**src/rtl/mem_port_arbiter.sv**
```systemverilog
// Two-port arbiter sharing one memory port between instruction fetch and data access.
// Data wins by default; a waiting fetch is forced through after MAX_DATA_BURST data grants.
//
// state   | meaning
// --------+------------------------------------------------------
// IDLE    | no transaction outstanding, arbitrate on this edge
// DATA    | data request granted, waiting for mem_ack
// INSTR   | fetch request granted, waiting for mem_ack
module mem_port_arbiter #(
    parameter int MAX_DATA_BURST = 4,
    parameter int ADDR_W         = 32
) (
    input  logic              clk,
    input  logic              rst,
    input  logic              if_req,
    input  logic [ADDR_W-1:0] if_addr,
    output logic [31:0]       if_rdata,
    output logic              if_ack,
    input  logic              dm_req,
    input  logic              dm_we,
    input  logic [ADDR_W-1:0] dm_addr,
    input  logic [31:0]       dm_wdata,
    input  logic [3:0]        dm_be,
    output logic [31:0]       dm_rdata,
    output logic              dm_ack,
    output logic              mem_req,
    output logic              mem_we,
    output logic [ADDR_W-1:0] mem_addr,
    output logic [31:0]       mem_wdata,
    output logic [3:0]        mem_be,
    input  logic [31:0]       mem_rdata,
    input  logic              mem_ack,
    output logic              busy
);

    localparam int              SW      = $clog2(MAX_DATA_BURST + 1);
    localparam logic [SW-1:0]   CNT_MAX = SW'(MAX_DATA_BURST);

    typedef enum logic [1:0] {
        ST_IDLE  = 2'd0,
        ST_DATA  = 2'd1,
        ST_INSTR = 2'd2
    } state_t;

    state_t              state_q, state_d;
    logic                mem_req_q, mem_req_d;
    logic                mem_we_q, mem_we_d;
    logic [ADDR_W-1:0]   mem_addr_q, mem_addr_d;
    logic [31:0]         mem_wdata_q, mem_wdata_d;
    logic [3:0]          mem_be_q, mem_be_d;
    logic [SW-1:0]       starve_cnt_q, starve_cnt_d;
    logic                starve_hit;

    always_ff @(posedge clk or negedge rst) begin
        if (!rst) begin
            state_q      <= ST_IDLE;
            mem_req_q    <= 1'b0;
            mem_we_q     <= 1'b0;
            mem_addr_q   <= '0;
            mem_wdata_q  <= '0;
            mem_be_q     <= '0;
            starve_cnt_q <= '0;
        end else begin
            state_q      <= state_d;
            mem_req_q    <= mem_req_d;
            mem_we_q     <= mem_we_d;
            mem_addr_q   <= mem_addr_d;
            mem_wdata_q  <= mem_wdata_d;
            mem_be_q     <= mem_be_d;
            starve_cnt_q <= starve_cnt_d;
        end
    end

    always_comb begin
        state_d      = state_q;
        mem_req_d    = mem_req_q;
        mem_we_d     = mem_we_q;
        mem_addr_d   = mem_addr_q;
        mem_wdata_d  = mem_wdata_q;
        mem_be_d     = mem_be_q;
        starve_cnt_d = starve_cnt_q;
        if_ack       = 1'b0;
        dm_ack       = 1'b0;
        starve_hit   = if_req && (starve_cnt_q == CNT_MAX);

        case (state_q)
            ST_IDLE: begin
                if (dm_req && !starve_hit) begin
                    state_d     = ST_DATA;
                    mem_req_d   = 1'b1;
                    mem_we_d    = dm_we;
                    mem_addr_d  = dm_addr;
                    mem_wdata_d = dm_wdata;
                    mem_be_d    = dm_be;
                    // Count only grants that made a pending fetch wait.
                    if (!if_req) begin
                        starve_cnt_d = '0;
                    end else if (starve_cnt_q != CNT_MAX) begin
                        starve_cnt_d = starve_cnt_q + SW'(1);
                    end
                end else if (if_req) begin
                    state_d      = ST_INSTR;
                    mem_req_d    = 1'b1;
                    mem_we_d     = 1'b0;
                    mem_addr_d   = if_addr;
                    mem_be_d     = 4'b0000;
                    starve_cnt_d = '0;
                end
            end
            ST_DATA: begin
                if (mem_ack) begin
                    dm_ack    = 1'b1;
                    state_d   = ST_IDLE;
                    mem_req_d = 1'b0;
                end
            end
            ST_INSTR: begin
                if (mem_ack) begin
                    if_ack    = 1'b1;
                    state_d   = ST_IDLE;
                    mem_req_d = 1'b0;
                end
            end
            default: begin
                state_d   = ST_IDLE;
                mem_req_d = 1'b0;
            end
        endcase
    end

    // Read data is only meaningful alongside the matching ack.
    assign if_rdata  = mem_rdata;
    assign dm_rdata  = mem_rdata;
    assign mem_req   = mem_req_q;
    assign mem_we    = mem_we_q;
    assign mem_addr  = mem_addr_q;
    assign mem_wdata = mem_wdata_q;
    assign mem_be    = mem_be_q;
    assign busy      = (state_q != ST_IDLE);

endmodule

```
**config.mk**
```make
export PLATFORM = ihp-sg13g2
export DESIGN_NAME = mem_port_arbiter
export DESIGN_NICKNAME = d
export VERILOG_FILES = /design/src/rtl/mem_port_arbiter.sv
export SDC_FILE = /design/constraint.sdc
export NUM_CORES = 1
export LEC_CHECK = 0
export BUFFER_PORTS_ARGS = -buffer_cell sg13g2_buf_2
export CORE_ASPECT_RATIO = 1.5
export CORE_MARGIN = 20
export CORE_UTILIZATION = 40
export DETAILED_ROUTE_END_ITERATION = 8
export PLACE_DENSITY_LB_ADDON = 0.08
export SLEW_MARGIN = 20
export SYNTH_ARGS = -nofsm -noshare
export SYNTH_HDL_FRONTEND = slang
export SYNTH_SLANG_ARGS = --single-unit
```
**constraint.sdc**
```tcl
create_clock -name clk -period 0.9 [get_ports clk]
set_input_delay 0.09 -clock clk [delete_from_list [all_inputs] [get_ports clk]]
set_output_delay 0.09 -clock clk [all_outputs]
set_load 0.1 [all_outputs]
```
==> flow_summary.json, run 1 <==
{
  "status": "complete, but fails checks",
  "violations": "max-fanout violations, negative setup slack",
  "netlist_area_um2": 6620,
  "cap_viol_max_count": 0,
  "htreeDepth": 4,
  "r2r_slack_ps": -150,
  "p_per_area_nw_per_um2": 2060,
  "clk_pin_slew_ps": 30,
  "core_um2": 15800,
  "syn_to_final_growth_pct": 68.6,
  "leakage_nw": 418,
  "max_clock_freq_ghz": 0.953,
  "dp_slack_ps": -360,
  "yosysWarnings": 1,
  "clkSinkCount": 75,
  "min_period_ps": 1050,
  "drive_gt1_share_pct": 40.7,
  "worstPathArrival_ps": 1220,
  "drt-initial-drc-count": 181,
  "relSlewSlack_pct": 90.7,
  "maxSlewViolCount": 0,
  "initial_core_util_pct": 41.8,
  "setup_ws_ps": -150,
  "metal3_length_um": 7690,
  "diodes": 0,
  "power_frac_seq_pct": 32.0,
  "layout_commonest_cell": "buf_2",
  "num_rows": 40,
  "critPathMaxFanout": 6,
  "antenna_found_initial": 0,
  "netSwitchingFraction_pct": 40.8,
  "required_ps": 1070,
  "cts_buffer_depth": 2,
  "metal2_length_um": 10700,
  "placed_area_um2": 8320,
  "die_x_um": 145,
  "drcViolationCount": 0,
  "dr.pass1.iters": 4,
  "nets": 783,
  "grt.overflow.total": 0,
  "power_frac_comb_pct": 50.9,
  "place_hpwl_um": 13500,
  "reg2reg_depth": 6,
  "worstHoldPathCells": 3,
  "final_cells": 658,
  "grt_setup_unrepaired": "yes",
  "nWellTaps": 0,
  "numCtsBuffers": 17,
  "multi_input_area_um2": 2050,
  "worstReg2RegStart": "starve_cnt_q[0]",
  "critPathKind": "reg -> reg",
  "drv_fanout": 1,
  "seq_area_um2": 3680,
  "internal_power_mw": 13.6,
  "post-route-cell-area_um2": 11200,
  "p_switching_mw": 9.37,
  "place_congestion": 0.604,
  "yosys_register_bits": 75,
  "hold_viol_final": 0,
  "drt_wl_total_um": 18700,
  "grt_pass1_wl_um": 27600,
  "grt_pass1_vias": 3704,
  "place_inst": 528,
  "syn-instance-count": 369,
  "clock_power_share_pct": 17.1,
  "fin_skew_ps": 4.70,
  "r2r-end": "mem_wdata[30]",
  "io_buffers": 178,
  "hold_end": "state_q[0]",
  "n_fill_cell": 694,
  "grt_max_degree": 17,
  "ys_seq_area_share_pct": 55.5,
  "die_h_um": 198,
  "drtAntennaViolNets": 0,
  "cts-root-buf": "buf_8",
  "fin_crit_sh_pct": 117,
  "synth_cell_types": 25,
  "clk_latency_ps": 290,
  "p_total_mw": 23.0,
  "startpoint_type": "flip-flop",
  "final_cell_mix": "buf_2 (195), dlygate4sd3_1 (71), dfrbpq_1 (71), buf_1 (49), inv_1 (39)",
  "dieArea_um2": 28700,
  "cp-end-kind": "flip-flop",
  "syn_nets": 507,
  "hp-class": "in -> reg",
  "hp-start": "mem_ack",
  "vdd_ir_drop_max_uv": 19400,
  "avgSynthCellArea_um2": 17.9,
  "metal4_length_um": 318,
  "vias_per_cell": 5.37,
  "track_usage_pct": 8.80,
  "setup_viol": 75,
  "cts_tree": "done",
  "io_pins": 275,
  "tightest_slew_ps": 233,
  "wl_per_cell_um": 28.5,
  "vias": 3535
}
[flip-flops by register name (all words and copies together), names as in the netlist]
register,count
starve_cnt_q,3
mem_req,1
state_q,2
mem_addr,32
mem_we,1
mem_wdata,32
mem_be,4
[metal layers]
| layer | track usage, % | share of wire, % |
|---|---|---|
| Metal2 | 23.8 | 57 |
| Metal3 | 12.6 | 41 |
| Metal4 | 0.325 | 1.7 |
| Metal5 | 0 | 0 |
[metrics by stage]
step	utilization, %	setup TNS (ps)	hold WS [ps]
finish	70.6	-8380	46.8
global route	70.6	-9760	47.4
CTS	68.3	-3970	41.1
detailed placement	52.6	-8960	181
global placement	52.6	-5170	181
floorplan	-	-1930	171
[what timing repair did]
item,in CTS,in global routing
endpoints found under the setup margin,74,78
resized for setup,44,28
endpoints found under the hold margin,72,0
cloned,0,0
pin swaps,10,34
setup buffers,19,9
hold buffers,71,0
[critical path, cell delays in order (launching register included)]
cell and delay, ps:
dfrbpq_2 180, nor2b_2 50, nand3b_1 170, and3_2 200, buf_16 110, buf_16 80
mux2_1 130
[Yosys cell counts]
| library cell | n | area (µm²) |
|---|---|---|
| and3_1 | 32 | 406 |
| nor2b_1 | 1 | 9.07 |
| buf_8 | 3 | 70.8 |
| nor2_2 | 1 | 10.9 |
| a21oi_1 | 1 | 9.07 |
| nand4_1 | 3 | 32.7 |
| buf_2 | 2 | 18.1 |
| nand2b_1 | 3 | 27.2 |
| nor3_1 | 1 | 9.07 |
| o21ai_1 | 36 | 327 |
| nand3b_1 | 1 | 12.7 |
| inv_1 | 36 | 196 |
| a22oi_1 | 33 | 358 |
| dfrbpq_1 | 75 | 3670 |
| nand2_1 | 8 | 58.1 |
| nand3_1 | 1 | 9.07 |
| a21o_1 | 6 | 76.2 |
| buf_1 | 79 | 573 |
| and3_2 | 1 | 12.7 |
| nor2b_2 | 1 | 12.7 |
| buf_4 | 4 | 58.1 |
| or2_1 | 1 | 9.07 |
| and2_1 | 5 | 45.4 |
| nor2_1 | 3 | 21.8 |
| mux2_1 | 32 | 581 |
[cell families after synthesis]
group | share of synthesized area (%)
AO/OA/AOI/OAI | 11.6
buffers and inverters | 13.8
flip-flops | 55.5
multiplexers | 8.77
AND/OR/NAND/NOR | 10.2
[how the worst max path moves through the flow]
stage,end,cells past startpoint,from
4_1_cts,busy,5,state_q[1]
5_1_grt,mem_wdata[6],6,starve_cnt_q[0]
2_1_floorplan,dm_ack,2,state_q[0]
6_report,mem_wdata[30],6,starve_cnt_q[0]
3_5_place_dp,mem_wdata[15],5,state_q[0]
3_3_place_gp,mem_addr[10],8,if_req
[power by group through the flow]
stage	Clock [mW]	Sequential, mW	Combinational, mW
2_1_floorplan	0	12.6	2.93
3_3_place_gp	0	7.35	9.97
3_5_place_dp	0	7.36	10.1
4_1_cts	3.99	7.34	11.1
5_1_grt	4.13	7.47	12.2
6_report	3.94	7.35	11.7
[final cells by class]
class	count	share of cell area [%]
clock inverters	5	0.244
clock buffers	27	7.36
flip-flops and latches	75	33.0
repair buffers	345	39.2
inverters	36	1.82
multi-input cells	170	18.4
(Power assumes the default switching activity.)
==> run 2: changes to the inputs <==
Settings changed: SKIP_LAST_GASP set to 1.
==> flow_summary.json, run 2 (same netlist as run 1, synthesis figures left out) <==
{
  "io_buffers": 178,
  "die_x_um": 145,
  "crit_chain": "nor2b_2, nand3b_1, and3_2, buf_16, buf_16, mux2_1",
  "setup_ws_ps": -150,
  "dp_slack_ps": -360,
  "cp-end-kind": "flip-flop",
  "cap_viol_max_count": 0,
  "drive_gt1_share_pct": 40.7,
  "max_clock_freq_ghz": 0.953,
  "io_pins": 275,
  "track_usage_pct": 8.80,
  "antenna_found_initial": 0,
  "htreeDepth": 4,
  "drcViolationCount": 0,
  "critPathKind": "reg -> reg",
  "relSlewSlack_pct": 90.8,
  "hold_end": "state_q[0]",
  "layout_commonest_cell": "buf_2",
  "drt-initial-drc-count": 182,
  "status": "complete, but fails checks",
  "cts-root-buf": "buf_8",
  "worstPathArrival_ps": 1220,
  "fin_crit_sh_pct": 117,
  "post-route-util_pct": 70.4,
  "place_congestion": 0.604,
  "nWellTaps": 0,
  "vias_per_cell": 5.37,
  "die_h_um": 198,
  "maxSlewViolCount": 0,
  "final_cell_mix": "buf_2 (195), dlygate4sd3_1 (71), dfrbpq_1 (71), buf_1 (49), inv_1 (39)",
  "r2r_slack_ps": -150,
  "worstHoldPathCells": 3,
  "leakage_nw": 419,
  "grt_pass1_wl_um": 27600,
  "critPathMaxFanout": 6,
  "fin_skew_ps": 4.70,
  "cts_tree": "done",
  "max_stage_delay_ps": 200,
  "diodes": 0,
  "final_cells": 658,
  "p_per_area_nw_per_um2": 2060,
  "dr.pass1.iters": 4,
  "hold_viol_final": 0,
  "vias": 3531,
  "num_rows": 40,
  "crit_top_cell": "buf_16",
  "min_period_ps": 1050,
  "hp-class": "in -> reg",
  "syn_to_final_growth_pct": 68.3,
  "nets": 783,
  "dieArea_um2": 28700,
  "drtAntennaViolNets": 0,
  "cts_buffer_depth": 2,
  "grt_max_degree": 17,
  "clkSinkCount": 75,
  "vdd_ir_drop_max_uv": 19400,
  "startpoint_type": "flip-flop",
  "drt_wl_total_um": 18700,
  "drv_fanout": 1,
  "grt_setup_unrepaired": "yes",
  "cp_slowest_cell": "and3_2",
  "clk_latency_ps": 290,
  "n_fill_cell": 696,
  "tightest_slew_ps": 232,
  "wl_per_cell_um": 28.4,
  "initial_core_util_pct": 41.8,
  "r2r-end": "mem_wdata[30]",
  "required_ps": 1070,
  "place_hpwl_um": 13500,
  "reg2reg_depth": 6,
  "hp-start": "mem_ack",
  "core_um2": 15800,
  "numCtsBuffers": 17,
  "final.setup.tns_ps": -8360,
  "grt.overflow.total": 0,
  "startpoint": "starve_cnt_q[0]",
  "violations": "max-fanout violations, negative setup slack",
  "worstReg2RegStart": "starve_cnt_q[0]",
  "grt_pass1_vias": 3704,
  "place_inst": 528,
  "setup_viol": 75,
  "clk_pin_slew_ps": 30,
  "p_total_mw": 23.0
}
run 2: how the worst max path moves through the flow:
| stage | end | slack [ps] | cells after the start |
|---|---|---|---|
| after detailed placement | mem_wdata[15] | -360 | 5 |
| after global placement | mem_addr[10] | -110 | 8 |
| after global routing | mem_wdata[6] | -170 | 6 |
| after CTS | busy | -80 | 5 |
| after floorplan | dm_ack | -60 | 2 |
| final | mem_wdata[30] | -150 | 6 |
run 2: area by class of cell:
type,count,area [µm²],share of cell area (%)
clock buffers,27,822,7.38
clock inverters,5,27.2,0.244
inverters,36,203,1.82
multi-input cells,170,2050,18.4
flip-flops and latches,75,3680,33.0
repair buffers,345,4350,39.1
run 2: worst max-delay path, delay by kind of cell, from the launching register on:
kind                   cells  cell delay (ps)
and+or+nand+nor            3              420
buffers and inverters      2              190
DFF                        1              180
muxes                      1              130
run 2: report_power, final:
part,internal [mW],switching [mW],total (mW)
logic,4.01,7.67,11.7
registers,6.79,0.554,7.35
clock network,2.80,1.14,3.93
run 2: metal layers:
layer   part of all wire, %  global-route usage (%)  routed length (µm)
Metal2                   57                    23.8               10700
Metal3                   41                    12.6                7700
Metal4                  1.7                   0.325                 323
Metal5                    0                       0                   0
run 2: through the flow:
| stage | hold slack, ps | area, µm² |
|---|---|---|
| 2_1_floorplan | 171 | 6780 |
| 3_3_place_gp | 181 | 8320 |
| 3_5_place_dp | 181 | 8320 |
| 4_1_cts | 41.1 | 10800 |
| 5_1_grt | 47.4 | 11100 |
| 6_report | 46.8 | 11100 |
run 2: repair_timing:
action | in CTS | in global routing
setup endpoints to repair | 74 | 78
hold buffers | 71 | 0
gates resized for setup | 44 | 27
setup buffers | 19 | 9
hold endpoints to repair | 72 | 0
pin swaps | 9 | 33
==> run 3: changes to the inputs <==
Settings changed: CORE_UTILIZATION 40 to 44, PLACE_DENSITY set to 0.85, PLACE_DENSITY_LB_ADDON 0.08 to unset.
Clock period 0.9 ns to 1 ns, I/O delays scaled along.
==> flow_summary.json, run 3 (same netlist as run 1, synthesis figures left out) <==
{
  "antenna_found_initial": 0,
  "maxSlewViolCount": 0,
  "grt_setup_unrepaired": "yes",
  "tightest_slew_ps": 243,
  "worstHoldPathCells": 3,
  "post-route-cell-area_um2": 10600,
  "violations": "max-fanout violations, negative setup slack",
  "grt.busiest_layer": "Metal2",
  "relSlewSlack_pct": 90.3,
  "grt_use_metal4_pct": 0.857,
  "htreeDepth": 4,
  "timing.hold.ws_ps": 10.1,
  "cts_buffer_depth": 2,
  "dieArea_um2": 26700,
  "track_usage_pct": 9.70,
  "critPathKind": "reg -> reg",
  "io_buffers": 178,
  "setup_viol": 27,
  "nets": 771,
  "clkSinkCount": 75,
  "drtAntennaViolNets": 0,
  "worstPathArrival_ps": 1200,
  "status": "complete, but fails checks",
  "wl_per_cell_um": 30.8,
  "final_cell_mix": "buf_2 (187), dfrbpq_1 (75), dlygate4sd3_1 (68), buf_1 (51), inv_1 (39)",
  "drv_fanout": 1,
  "clock_power_share_pct": 17.1,
  "num_rows": 39,
  "die_x_um": 140,
  "hold_viol_final": 0,
  "clk_latency_ps": 290,
  "drt_wl_total_um": 19600,
  "drcViolationCount": 0,
  "reg2reg_depth": 8,
  "required_ps": 1160,
  "use_metal3_pct": 12.3,
  "placed_area_um2": 8320,
  "place_hpwl_um": 13900,
  "max_stage_delay_ps": 180,
  "use_metal2_pct": 27.7,
  "layout_commonest_cell": "buf_2",
  "drt-initial-drc-count": 224,
  "vdd_ir_drop_max_uv": 24600,
  "io_pins": 275,
  "grt_pass1_wl_um": 27800,
  "power_frac_seq_pct": 33.5,
  "core_um2": 14700,
  "p_switching_mw": 8.36,
  "netSwitchingFraction_pct": 42.3,
  "diodes": 0,
  "nWellTaps": 0,
  "drive_gt1_share_pct": 37.7,
  "grt_pass1_vias": 3614,
  "startpoint_type": "flip-flop",
  "place_congestion": 0.562,
  "clk_pin_slew_ps": 30,
  "power_frac_comb_pct": 49.3,
  "vias": 3675,
  "cts-root-buf": "buf_8",
  "leakage_nw": 386,
  "setup_ws_ps": -36.0,
  "cap_viol_max_count": 0,
  "hp-class": "in -> reg",
  "numCtsBuffers": 17,
  "fin_skew_ps": 5.60,
  "internal_power_mw": 11.4,
  "p_total_mw": 19.8,
  "fin_crit_sh_pct": 104,
  "syn_to_final_growth_pct": 59.8,
  "vias_per_cell": 5.78,
  "grt.overflow.total": 0,
  "crit_chain": "nor2_2, o21ai_1, buf_1, buf_1, buf_2, buf_8, a22oi_1, o21ai_1",
  "critPathMaxFanout": 8,
  "grt_max_degree": 17,
  "min_period_ps": 1040,
  "r2r_slack_ps": -40,
  "p_per_area_nw_per_um2": 1870,
  "max_clock_freq_ghz": 0.965,
  "cp-end-kind": "flip-flop",
  "die_h_um": 190,
  "dp_slack_ps": -74.2,
  "cp_slowest_cell": "dfrbpq_1",
  "cts_tree": "done",
  "dr.pass1.iters": 5,
  "initial_core_util_pct": 45.0
}
[run 3: cell types whose count changed in the layout (fill, tap and decap cells not counted), moves of 2 or more]
cell and delta:
nand2_2 -2, dlygate4sd3_1 -3, buf_8 -8, buf_2 -8, buf_16 -6, dfrbpq_2 -4, buf_1 +2, nand2_1 +2
dfrbpq_1 +4
[run 3: layer usage]
layer   part of all wire (%)  vias up  wire length [µm]
Metal1                     -     1790                 -
Metal2                    57     1674             11200
Metal3                    37      209              7240
Metal4                   5.9        2              1150
Metal5                0.0051        -                 1
[run 3: area by class of cell]
type	count	area, µm²
Fill cell	583	4140
Multi-Input combinational cell	170	2040
Clock inverter	5	27.2
Sequential cell	75	3670
Inverter	36	210
Clock buffer	17	749
Timing Repair Buffer	333	3870
[run 3: power by group through the flow]
| stage | clock network (mW) | registers [mW] | logic, mW |
|---|---|---|---|
| floorplan | 0 | 11.3 | 2.45 |
| global placement | 0 | 6.59 | 8.92 |
| detailed placement | 0 | 6.63 | 9.08 |
| CTS | 3.41 | 6.61 | 9.50 |
| global route | 3.53 | 6.73 | 10.1 |
| finish | 3.39 | 6.63 | 9.75 |
[run 3: worst max-delay path: cells and delay by family, from the launching register on]
| family | cells | cell delay, ps |
|---|---|---|
| AO/OA/AOI/OAI | 3 | 270 |
| buffers and inverters | 4 | 370 |
| flip-flops | 1 | 180 |
| AND/OR/NAND/NOR | 1 | 100 |
[run 3: path summary, 6_finish.rpt]
kind | from | to
setup / recovery | state_q[0] | mem_addr[31]
hold / removal | if_addr[11] | mem_addr[11]
setup reg to reg | state_q[0] | mem_addr[31]
hold reg to reg | mem_req | mem_req
max in group asynchronous | rst | mem_addr[8]
min in group asynchronous | rst | mem_addr[6]
[run 3: repair_timing]
item / 4_1_cts / 5_1_grt
hold buffers: 66 / 2
pin swaps: 5 / 5
setup endpoints to repair: 16 / 45
setup buffers: 9 / 13
endpoints found under the hold margin: 66 / 2
gates resized for setup: 16 / 15
[run 3: per-stage QoR]
stage | setup TNS (ps) | util, % | instances
after floorplan | 0 | - | 369
after global placement | -130 | 56.5 | 527
after detailed placement | -1050 | 56.5 | 527
after CTS | -65.5 | 70.4 | 623
after global routing | -2490 | 71.9 | 636
final | -382 | 71.9 | 636
